## src/rtl/shiftreg_sipo_param_if.sv

```systemverilog
// Serial-in/parallel-out bus: strobes and serial data in, parallel/cascade/status out.
interface shiftreg_sipo_param_if #(
  parameter int WIDTH = 8
);
  localparam int CNT_W = $clog2(WIDTH + 1);

  logic             ser;
  logic             shift_en;
  logic             latch_en;
  logic             srclr_n;
  logic             oe_n;
  logic [WIDTH-1:0] q;
  logic             q_ser;
  logic [CNT_W-1:0] bit_cnt;
  logic             frame_full;
  logic             latch_partial;

  modport master (
    output ser, shift_en, latch_en, srclr_n, oe_n,
    input  q, q_ser, bit_cnt, frame_full, latch_partial
  );

  modport slave (
    input  ser, shift_en, latch_en, srclr_n, oe_n,
    output q, q_ser, bit_cnt, frame_full, latch_partial
  );
endinterface

```

## src/rtl/shiftreg_sipo_param.sv

```systemverilog
// Single-clock 595-style SIPO shift register with storage latch, bit counter,
// frame-full flag and sticky partial-latch flag. Cascade via q_ser -> ser.
module shiftreg_sipo_param #(
  parameter int WIDTH     = 8,   // >= 2
  parameter bit MSB_FIRST = 1'b1
) (
  input  logic                  clk_i,
  input  logic                  rst_i,
  shiftreg_sipo_param_if.slave  bus
);
  localparam int CNT_W = $clog2(WIDTH + 1);
  localparam logic [CNT_W-1:0] CNT_FULL = CNT_W'(WIDTH);

  logic [WIDTH-1:0] sr_q, sr_d, sr_shift;
  logic [WIDTH-1:0] store_q, store_d;
  logic [CNT_W-1:0] cnt_q, cnt_d, cnt_inc;
  logic             partial_q, partial_d;
  logic             shift_ok;

  // Shift direction decides which end the serial bit enters and which end feeds the cascade.
  if (MSB_FIRST) begin : g_msb
    assign sr_shift  = {sr_q[WIDTH-2:0], bus.ser};
    assign bus.q_ser = sr_q[WIDTH-1];
  end else begin : g_lsb
    assign sr_shift  = {bus.ser, sr_q[WIDTH-1:1]};
    assign bus.q_ser = sr_q[0];
  end

  // Clear wins over shift; a shift is only "accepted" when not cleared.
  assign shift_ok = bus.shift_en & bus.srclr_n;
  assign cnt_inc  = (cnt_q == CNT_FULL) ? cnt_q : cnt_q + CNT_W'(1);

  // Next-state: latch always samples pre-edge SR/count, so same-edge shift+latch lags by one bit.
  always_comb begin
    sr_d      = sr_q;
    cnt_d     = cnt_q;
    store_d   = store_q;
    partial_d = partial_q;
    if (!bus.srclr_n) begin
      sr_d  = '0;
      cnt_d = '0;
    end else if (bus.shift_en) begin
      sr_d  = sr_shift;
      cnt_d = cnt_inc;
    end
    if (bus.latch_en) begin
      store_d   = sr_q;
      partial_d = (cnt_q != CNT_FULL);
      // Counter restarts the frame; a same-edge accepted shift is the first bit of the new one.
      cnt_d     = shift_ok ? CNT_W'(1) : '0;
    end
  end

  // State registers, asynchronously cleared.
  always_ff @(posedge clk_i or posedge rst_i) begin
    if (rst_i) begin
      sr_q      <= '0;
      store_q   <= '0;
      cnt_q     <= '0;
      partial_q <= 1'b0;
    end else begin
      sr_q      <= sr_d;
      store_q   <= store_d;
      cnt_q     <= cnt_d;
      partial_q <= partial_d;
    end
  end

  // Output enable gates only the parallel bus; storage and cascade are unaffected.
  assign bus.q             = bus.oe_n ? '0 : store_q;
  assign bus.bit_cnt       = cnt_q;
  assign bus.frame_full    = (cnt_q == CNT_FULL);
  assign bus.latch_partial = partial_q;
endmodule

```

## src/flat_wrapper.sv

```systemverilog
// flat-port wrapper written by rule: the top's interface ports become plain ports
module shiftreg_sipo_param_flat 
#(
  parameter int WIDTH     = 8,          
  parameter bit MSB_FIRST = 1'b1
)
  (clk_i, rst_i, bus_ser, bus_shift_en, bus_latch_en, bus_srclr_n, bus_oe_n, bus_q, bus_q_ser, bus_bit_cnt, bus_frame_full, bus_latch_partial);
  shiftreg_sipo_param_if #(.WIDTH(WIDTH)) bus_i ();
  input  logic clk_i;
  input  logic rst_i;
  input wire logic [$bits(bus_i.ser)-1:0] bus_ser;
  input wire logic [$bits(bus_i.shift_en)-1:0] bus_shift_en;
  input wire logic [$bits(bus_i.latch_en)-1:0] bus_latch_en;
  input wire logic [$bits(bus_i.srclr_n)-1:0] bus_srclr_n;
  input wire logic [$bits(bus_i.oe_n)-1:0] bus_oe_n;
  output wire logic [$bits(bus_i.q)-1:0] bus_q;
  output wire logic [$bits(bus_i.q_ser)-1:0] bus_q_ser;
  output wire logic [$bits(bus_i.bit_cnt)-1:0] bus_bit_cnt;
  output wire logic [$bits(bus_i.frame_full)-1:0] bus_frame_full;
  output wire logic [$bits(bus_i.latch_partial)-1:0] bus_latch_partial;
  assign bus_i.ser = bus_ser;
  assign bus_i.shift_en = bus_shift_en;
  assign bus_i.latch_en = bus_latch_en;
  assign bus_i.srclr_n = bus_srclr_n;
  assign bus_i.oe_n = bus_oe_n;
  assign bus_q = bus_i.q;
  assign bus_q_ser = bus_i.q_ser;
  assign bus_bit_cnt = bus_i.bit_cnt;
  assign bus_frame_full = bus_i.frame_full;
  assign bus_latch_partial = bus_i.latch_partial;
  shiftreg_sipo_param #(.WIDTH(WIDTH), .MSB_FIRST(MSB_FIRST)) u_core (.clk_i(clk_i), .rst_i(rst_i), .bus(bus_i));
endmodule
```

## config.mk

```make
export PLATFORM = asap7
export DESIGN_NAME = shiftreg_sipo_param_flat
export DESIGN_NICKNAME = d
export VERILOG_FILES = /design/src/rtl/shiftreg_sipo_param_if.sv /design/src/rtl/shiftreg_sipo_param.sv /design/src/flat_wrapper.sv
export SDC_FILE = /design/constraint.sdc
export NUM_CORES = 1
export LEC_CHECK = 0
export BUFFER_PORTS_ARGS = -buffer_cell BUFx4_ASAP7_75t_R
export CAP_MARGIN = 20
export CORE_UTILIZATION = 45
export CORNER = WC
export CTS_BUF_LIST = BUFx4_ASAP7_75t_R BUFx8_ASAP7_75t_R
export CTS_CLUSTER_DIAMETER = 15
export DETAILED_ROUTE_END_ITERATION = 10
export GPL_TIMING_DRIVEN = 0
export PLACE_DENSITY_LB_ADDON = 0.15
export SYNTH_ARGS = -nofsm -noshare
export SYNTH_HDL_FRONTEND = slang
export SYNTH_SLANG_ARGS = --single-unit
export TNS_END_PERCENT = 10
```

## constraint.sdc

```tcl
# times in ps, capacitances in fF
create_clock -name clk_i -period 300 [get_ports clk_i]
set_input_delay 30 -clock clk_i [delete_from_list [all_inputs] [get_ports clk_i]]
set_output_delay 30 -clock clk_i [all_outputs]
set_load 3 [all_outputs]
```

==> flow_summary.toml, run 1 <==
[timing]
maxSlewViolCount = 0
skew_ps = 3.35
fmax_mhz = 3000
worst_slack_ps = -33.2
slew_headroom_pct = 13.7
setup_tns_ps = -42.9
hold_viol_final = 0
setup_violations = 3
tightest_slew_ps = 276
rsz0062_at_grt = "yes"
layout_min_cycle_time_ps = 333
fin_crit_sh_pct = 111

[floorplan]
coreArea_um2 = 35.9
initial_core_util_pct = 46.8
die_area_um2 = 65.8
rows = 22
die_x_um = 8.11
io_pins = 22
die_y_um = 8.11

[critical_path]
endpoint = "bus_frame_full"
crit_start = "u_core.bus.bit_cnt[3]"
critPathBufInv = 2
critPathLaunchType = "flop"
crit_family = "flip-flops"
cp_cell_sequence = "INVx3, AND4x1, BUFx6f"
end_kind = "output port"
critPathKind = "reg -> out"
worstPathArrival_ps = 303
slowest_delay_ps = 115
r2r-start = "u_core.bus.bit_cnt[0]"
path_max_fanout = 3
reg2reg_to = "u_core.bus.bit_cnt[0]"
slowest_stage = "DFFASRHQNx1"
crit_required_ps = 270
cp_num_cells = 3
r2r_cells = 4
worst-r2r-setup-slack_ps = 15

[grt]
grt_use_total_pct = 5.37
grt_pass1_vias = 1061
gr-total-overflow = 0
grt_pass1_wl_um = 456
grt_max_degree = 22

[clocking]
htree_levels = 1
cts.path.max_buffers = 2
cts.sinks = 21
cts_made_buffers = 3
root_buffer = "BUFx4"
cts_tree = "built"
clk_latency_ps = 74
clk_pin_slew_worst_paths_ps = 35

[place]
gp_congestion = 0.473
io_buffers = 20
dp_hpwl_um = 193

[layout]
fin_nets = 169
area_delta_synth_final_pct = 31.7
drive_gt1_share_pct = 47.2
fin_util_pct = 61.6
final_cell_mix = "DFFASRHQNx1 (21), TIEHIx1 (21), BUFx4 (20)"
antenna_cells = 0
n_fill_cell = 215

[synthesis]
syn-cell-area_um2 = 16.8
yosysUniqueCellTypes = 24
yosysWarnings = 1
synth-seq-cells = 21
synth.avg_cell_area_um2 = 0.153
ys_seq_area_share_pct = 47.4
synthCells = 110

[routing]
drt-total-wl_um = 266
wl_per_cell_um = 1.30
ant_nets = 0
dr_total_vias = 1059
drcViolationCount = 0
dr.pass1.iters = 2
initialDrtViolationCount = 36
vias_per_cell = 5.17

[run]
cap_violations = 0

[status]
status = "complete, but fails checks"
violations = "setup timing"

[power]
leakage_nw = 263
irDropWorstVdd_mv = 2.10
power_density_mw_per_mm2 = 5700

[worst_hold_path]
hold_path_class = "in -> reg"
==> metrics by stage <==
stage               setup slack (ps)  hold slack [ps]  total power, mW  cells  instance area [um2]
floorplan                       31.2             21.7           0.0798    130                 17.7
global placement                30.8             60.5           0.0877    194                 21.0
detailed placement              31.8             61.2           0.0879    194                 21.0
CTS                            -28.2             23.8            0.126    203                 21.9
global route                   -40.5             23.2            0.130    205                 22.1
finish                         -33.2             22.8            0.126    205                 22.1
==> where the power goes <==
group          switching (mW)  total (mW)  internal [mW]
logic                  0.0153      0.0330         0.0175
clock network          0.0194      0.0382         0.0188
registers             0.00358      0.0549         0.0513
total                  0.0383       0.126         0.0876
==> metal layers <==
layer | routed length (um) | share of wire (%) | track usage [%] | vias to the layer above
M6 | 0 | 0 | 0 | 0
M4 | 18 | 6.8 | 2.00 | 14
M7 | 0 | 0 | 0 | -
M3 | 131 | 49 | 11.4 | 50
M5 | 9 | 3.4 | 2.03 | 0
M1 | - | - | - | 426
M2 | 107 | 40 | 10.8 | 569
==> synthesized netlist by cell type <==
library cell	instances	area [um2]
AND4x1	1	0.102
AND2x2	3	0.262
OAI21x1	1	0.117
INVx1	9	0.394
BUFx3	2	0.175
BUFx6f	7	1.02
BUFx2	2	0.146
AOI21x1	2	0.233
OR4x1	1	0.102
NAND2x1	16	1.40
AND3x2	3	0.306
AO31x2	2	0.467
TIEHIx1	1	0.0437
NOR2x1	9	0.787
AO21x1	1	0.0875
INVx2	3	0.175
OR5x1	1	0.117
BUFx12f	2	0.525
OR3x1	2	0.175
INVx3	3	0.219
DFFASRHQNx1	21	7.96
OA21x2	8	0.816
BUFx4f	1	0.117
OA211x2	9	1.05
==> worst min-delay path by stage <==
stage	from	slack, ps	cells past startpoint	end
floorplan	bus_latch_en	22	1	u_core.bus.latch_partial
global placement	bus_latch_en	61	2	u_core.bus.latch_partial
detailed placement	bus_latch_en	61	2	u_core.bus.latch_partial
CTS	bus_latch_en	24	4	u_core.store_q[0]
global route	bus_latch_en	23	4	u_core.bus.latch_partial
finish	bus_latch_en	23	4	u_core.bus.latch_partial
==> worst min-delay path, cell delays in order <==
cell,delay (ps)
BUFx2,19
BUFx4,35
BUFx2,28
AOI21x1,12
==> what timing repair did <==
| item | CTS | global route |
|---|---|---|
| hold buffers | 3 | 0 |
| endpoints found under the setup margin | 3 | 5 |
| hold endpoints to repair | 2 | 0 |
| setup buffers | 3 | 2 |
| gates resized for setup | 5 | 4 |
==> cell type report <==
class	instances	area [um2]	share of cell area [%]
sequential	21	7.96	36.0
multi-input combinational	59	6.02	27.2
timing repair buffer	28	2.78	12.6
buffer	13	1.95	8.83
tap	44	1.28	5.80
tie	21	0.919	4.15
inverter	15	0.787	3.56
clock buffer	4	0.408	1.85
==> cells by family (layout without fill, tap and decap cells) <==
logic type	count (synthesis)	in the layout	synth area share, %
AND/OR/NAND/NOR	36	36	19.4
buffers and inverters	29	60	16.5
AO/OA/AOI/OAI	23	23	16.5
flip-flops	21	21	47.4
other	1	21	0.260
==> registers in the layout, indices dropped and copies added (netlist names) <==
| signal | count |
|---|---|
| u_core.sr_q | 8 |
| u_core.store_q | 8 |
| u_core.bus.bit_cnt | 4 |
| u_core.bus.latch_partial | 1 |
(Power assumes the default switching activity.)
==> inputs of run 2 (changes only) <==
Settings changed: PLACE_DENSITY_LB_ADDON 0.15 to 0.2.
==> flow_summary.toml, run 2 (synthesis results as in run 1) <==
[power]
leakage_nw = 264
irDropWorstVdd_mv = 2.19
power_density_mw_per_mm2 = 5670
p_total_mw = 0.126

[critical_path]
path_max_fanout = 3
worstPathArrival_ps = 296
slowest_delay_ps = 114
crit_required_ps = 270
critPathLaunchType = "flop"
cp_num_cells = 3
crit_family = "flip-flops"
r2r_cells = 5
critPathBufInv = 2
end_kind = "output port"
cp_cell_sequence = "INVx3, AND4x1, BUFx6f"
critPathKind = "reg -> out"
slowest_stage = "DFFASRHQNx1"

[floorplan]
rows = 22
coreArea_um2 = 35.9
die_y_um = 8.11
initial_core_util_pct = 46.8
die_area_um2 = 65.8
io_pins = 22
die_x_um = 8.11

[layout]
final_area_um2 = 22.1
multi_input_area_um2 = 6.02
antenna_cells = 0
final_cell_mix = "DFFASRHQNx1 (21), TIEHIx1 (21), BUFx4 (20)"
area_delta_synth_final_pct = 31.9
finalNonFillerCells = 205
drive_gt1_share_pct = 47.2
seqCellArea_um2 = 7.96
fin_nets = 169
n_fill_cell = 211

[worst_hold_path]
holdPathStages = 4
hold_path_class = "in -> reg"

[routing]
vias_per_cell = 5.23
drt-total-wl_um = 272
dr_total_vias = 1072
m2Wirelength_um = 101
ant_nets = 0
dr.pass1.iters = 2
wl_per_cell_um = 1.33
initialDrtViolationCount = 17
wl_m3_um = 137
dr_wl_m4_um = 21
drcViolationCount = 0

[clocking]
clk_latency_ps = 74
cts.sinks = 21
root_buffer = "BUFx4"
clk_pin_slew_worst_paths_ps = 34
cts.path.max_buffers = 2
cts_made_buffers = 3
cts_tree = "built"
htree_levels = 1

[status]
violations = "setup timing"
status = "complete, but fails checks"

[grt]
grt_max_degree = 22
grt_pass1_vias = 1050
grt_pass1_wl_um = 467
grt_use_total_pct = 5.49
gr-total-overflow = 0

[timing]
hold_viol_final = 0
setup_tns_ps = -34.3
maxSlewViolCount = 0
tightest_slew_ps = 268
setup_violations = 2
fmax_mhz = 3060
slew_headroom_pct = 16.2
skew_ps = 3.83
layout_min_cycle_time_ps = 326
worst_slack_ps = -26.4
rsz0062_at_grt = "yes"
fin_crit_sh_pct = 109

[run]
cap_violations = 0

[place]
gp_congestion = 0.499
dp_hpwl_um = 200
dp.cells = 194
io_buffers = 20
postPlaceCellArea_um2 = 21.0
[run 2: cell types whose count changed in the layout (fill, tap and decap cells not counted)]
cell	change
BUFx2	-2
BUFx3	+2
INVx2	-2
INVx3	+2
BUFx4f	+1
BUFx6f	-1
[run 2: power by group]
group | switching, mW | total (mW) | internal [mW] | leakage, nW
clock | 0.0187 | 0.0374 | 0.0188 | 6.60
combinational | 0.0156 | 0.0334 | 0.0176 | 211
sequential | 0.00336 | 0.0547 | 0.0513 | 46.4
total | 0.0376 | 0.126 | 0.0876 | 264
[run 2: per-stage QoR]
stage	utilization (%)	setup WS [ps]	hold slack [ps]
global route	61.6	-32.3	25.1
detailed placement	58.4	28.8	61.5
global placement	58.4	31.4	61.0
finish	61.6	-26.4	25.1
floorplan	-	31.2	21.7
CTS	61.2	-26.7	22.5
[run 2: cell type report]
class,instances,share of cell area [%]
plain buffers,13,8.82
clock buffers,4,1.84
inverters,15,3.69
multi-input cells,59,27.2
flip-flops and latches,21,35.9
well taps,44,5.79
tie cells,21,4.15
repair buffers,28,12.6
[run 2: tightest hold or removal path: stages]
cell	delay (ps)
BUFx2	19
BUFx4	35
BUFx2	28
AOI21x1	13
[run 2: path summary, 6_finish.rpt]
| path | from | to | slack (ps) |
|---|---|---|---|
| hold reg to reg | u_core.store_q[0] | u_core.store_q[0] | 84 |
| setup reg to reg | u_core.bus.bit_cnt[0] | u_core.bus.bit_cnt[0] | 7 |
| setup / recovery | u_core.bus.bit_cnt[3] | bus_frame_full | -26 |
| max in group asynchronous | rst_i | u_core.store_q[3] | 215 |
| min in group asynchronous | rst_i | u_core.store_q[7] | 34 |
| hold / removal | bus_latch_en | u_core.bus.latch_partial | 25 |
[run 2: timing repair]
action / in CTS / in global routing
gates cloned: 0 / 0
endpoints found under the hold margin: 2 / 0
gates resized for setup: 5 / 6
hold buffers: 3 / 0
setup endpoints to repair: 3 / 6
setup buffers: 5 / 0
[run 2: metal layers]
metal | part of all wire, % | up-vias | global-route usage, %
M7 | 0 | - | 0
M6 | 0 | 0 | 0
M5 | 4.4 | 0 | 2.69
M4 | 7.7 | 12 | 1.31
M3 | 50 | 51 | 11.0
M2 | 37 | 583 | 11.9
M1 | - | 426 | -
==> inputs of run 3 (changes only) <==
Settings changed: ABC_AREA set to 1.
==> flow_summary.toml, run 3 <==
[worst_hold_path]
min_from = "bus_srclr_n"
hold_path_class = "in -> reg"

[routing]
vias_per_cell = 5.24
ant_nets = 0
wl_per_cell_um = 1.30
m2Wirelength_um = 98
drcViolationCount = 0
initialDrtViolationCount = 12
dr_wl_m4_um = 20
drt-total-wl_um = 271
dr_total_vias = 1096
dr.pass1.iters = 2
wl_m3_um = 141

[power]
swShare_pct = 34.8
leakage_nw = 268
power_density_mw_per_mm2 = 4400
internal-power_mw = 0.0622
pwr-share-clk_pct = 36.2
p_sw_mw = 0.0333
pwr-share-comb_pct = 21.4
irDropWorstVdd_mv = 1.97
seqPwrFrac_pct = 42.3
p_total_mw = 0.0957

[clocking]
cts.path.max_buffers = 2
cts.sinks = 21
htree_levels = 1
clk_latency_ps = 75
cts_tree = "built"
cts.hold.buffers_added = 0
cts_made_buffers = 3
clk_pin_slew_worst_paths_ps = 34
root_buffer = "BUFx4"

[place]
dp.cells = 193
dp_hpwl_um = 197
io_buffers = 19
gp_congestion = 0.466
postPlaceCellArea_um2 = 20.1

[floorplan]
initial_core_util_pct = 47.6
die_x_um = 7.97
coreArea_um2 = 33.7
die_area_um2 = 63.5
rows = 21
io_pins = 22
die_y_um = 7.97

[synthesis]
ys_seq_area_share_pct = 49.6
yosysUniqueCellTypes = 20
synth_comb_area_leader = "simple AND/OR/NAND/NOR gates"
synthSimpleGateAreaFrac_pct = 26.0
ys.flop_type = "DFFASRHQNx1"
yosys.area.top_type_share_pct = 49.6
async_flop_share_pct = 100
synth.avg_cell_area_um2 = 0.143
synth-seq-cells = 21
yosys-top-cells-area = "DFFASRHQNx1 (50%), NOR2x1 (11%), AO21x1 (8.7%)"
synth_common_cells = "DFFASRHQNx1 (21), NOR2x1 (20), AO21x1 (16)"
synthCells = 112
yosysMostFrequentCell = "DFFASRHQNx1"
syn-cell-area_um2 = 16.0
synth-compound-area-share_pct = 15.0
yosysTopAreaCell = "DFFASRHQNx1"
synth_xor_area_share_pct = 0
yosysWarnings = 1
synth_fa_ha_area_share_pct = 0

[layout]
fin_nets = 175
antenna_cells = 0
n_fill_cell = 183
area_delta_synth_final_pct = 35.7
drive_gt1_share_pct = 32.9
final_area_um2 = 21.8
fin_util_pct = 64.6
final_cell_mix = "DFFASRHQNx1 (21), TIEHIx1 (21), NOR2x1 (20)"
finalNonFillerCells = 209

[grt]
grt_pass1_wl_um = 467
grt_pass1_vias = 1102
grt_use_total_pct = 5.86
grt_max_degree = 22
gr-total-overflow = 0

[status]
status = "complete, but fails checks"
violations = "setup timing"

[critical_path]
path_max_fanout = 3
r2r-start = "u_core.bus.bit_cnt[1]"
slowest_delay_ps = 113
slowest_stage = "DFFASRHQNx1"
cp_cell_sequence = "BUFx3, BUFx6f, NOR2x2, NAND2x2, OAI21x1, NAND2x1, NOR2x1"
critPathLaunchType = "flop"
critPathKind = "reg -> reg"
critPathBufInv = 2
crit_start = "u_core.bus.bit_cnt[1]"
crit_family = "flip-flops"
worstPathArrival_ps = 362
end_kind = "flop"
crit_required_ps = 351

[timing]
hold_viol_final = 0
timing.hold.ws_ps = 1.66
fmax_mhz = 3210
maxSlewViolCount = 0
rsz0062_at_grt = "yes"
skew_ps = 5.23
layout_min_cycle_time_ps = 312
slew_headroom_pct = 14.0
tightest_slew_ps = 275
fin_crit_sh_pct = 104
setup_violations = 6
worst_slack_ps = -11.7

[run]
cap_violations = 0
[run 3: layer usage]
metal,vias to the layer above,global-route usage (%),share of wire [%]
M1,436,-,-
M2,596,12.1,36
M3,51,12.6,52
M4,13,2.19,7.4
M5,0,1.80,3.7
M6,0,0,0
M7,-,0,0
[run 3: cells by family after synthesis]
kind of cell	after synthesis
DFF	21
other	1
AOI/OAI and AO/OA	25
and+or+nand+nor	42
buffers and inverters	23
[run 3: area by class of cell]
class / count / area (um2) / area share, %
Tap cell: 42 / 1.22 / 5.63
Multi-Input combinational cell: 67 / 6.63 / 30.5
Clock buffer: 3 / 0.306 / 1.41
Buffer: 5 / 0.569 / 2.61
Sequential cell: 21 / 7.96 / 36.6
Clock inverter: 1 / 0.0583 / 0.268
Timing Repair Buffer: 31 / 3.15 / 14.5
Tie cell: 21 / 0.919 / 4.22
Inverter: 18 / 0.948 / 4.35
[run 3: power groups by stage]
stage               Combinational [mW]  Clock (mW)  Sequential (mW)
floorplan                       0.0132           0           0.0420
global placement                0.0172           0           0.0421
detailed placement              0.0174           0           0.0422
CTS                             0.0203      0.0352           0.0405
global route                    0.0216      0.0373           0.0406
finish                          0.0205      0.0347           0.0405
[run 3: worst min-delay path, cell delays in order]
cell	delay (ps)
BUFx6f	25
OAI21x1	12
AOI21x1	12
OAI21x1	10
NAND2x1	12
[run 3: metrics by stage]
stage | setup TNS [ps] | setup WS (ps)
floorplan | 0 | 11.1
global placement | 0 | 5.65
detailed placement | 0 | 2.62
CTS | -34.5 | -10.4
global route | -93.6 | -18.8
finish | -42.5 | -11.7
[run 3: worst paths after layout]
check / endpoint / slack [ps] / cells after the start
min in group asynchronous: u_core.bus.latch_partial / 34 / 2
worst max register to register: u_core.bus.bit_cnt[3] / -12 / 7
worst max-delay path: u_core.bus.bit_cnt[3] / -12 / 7
worst min-delay path: u_core.bus.bit_cnt[0] / 2 / 5
max in group asynchronous: u_core.bus.bit_cnt[0] / 212 / 2
worst min register to register: u_core.store_q[6] / 98 / 2
[run 3: repair_timing]
item	CTS	global route
pin swaps	3	1
endpoints found under the setup margin	5	8
gates resized for setup	15	3
setup buffers	11	1
hold endpoints to repair	0	0
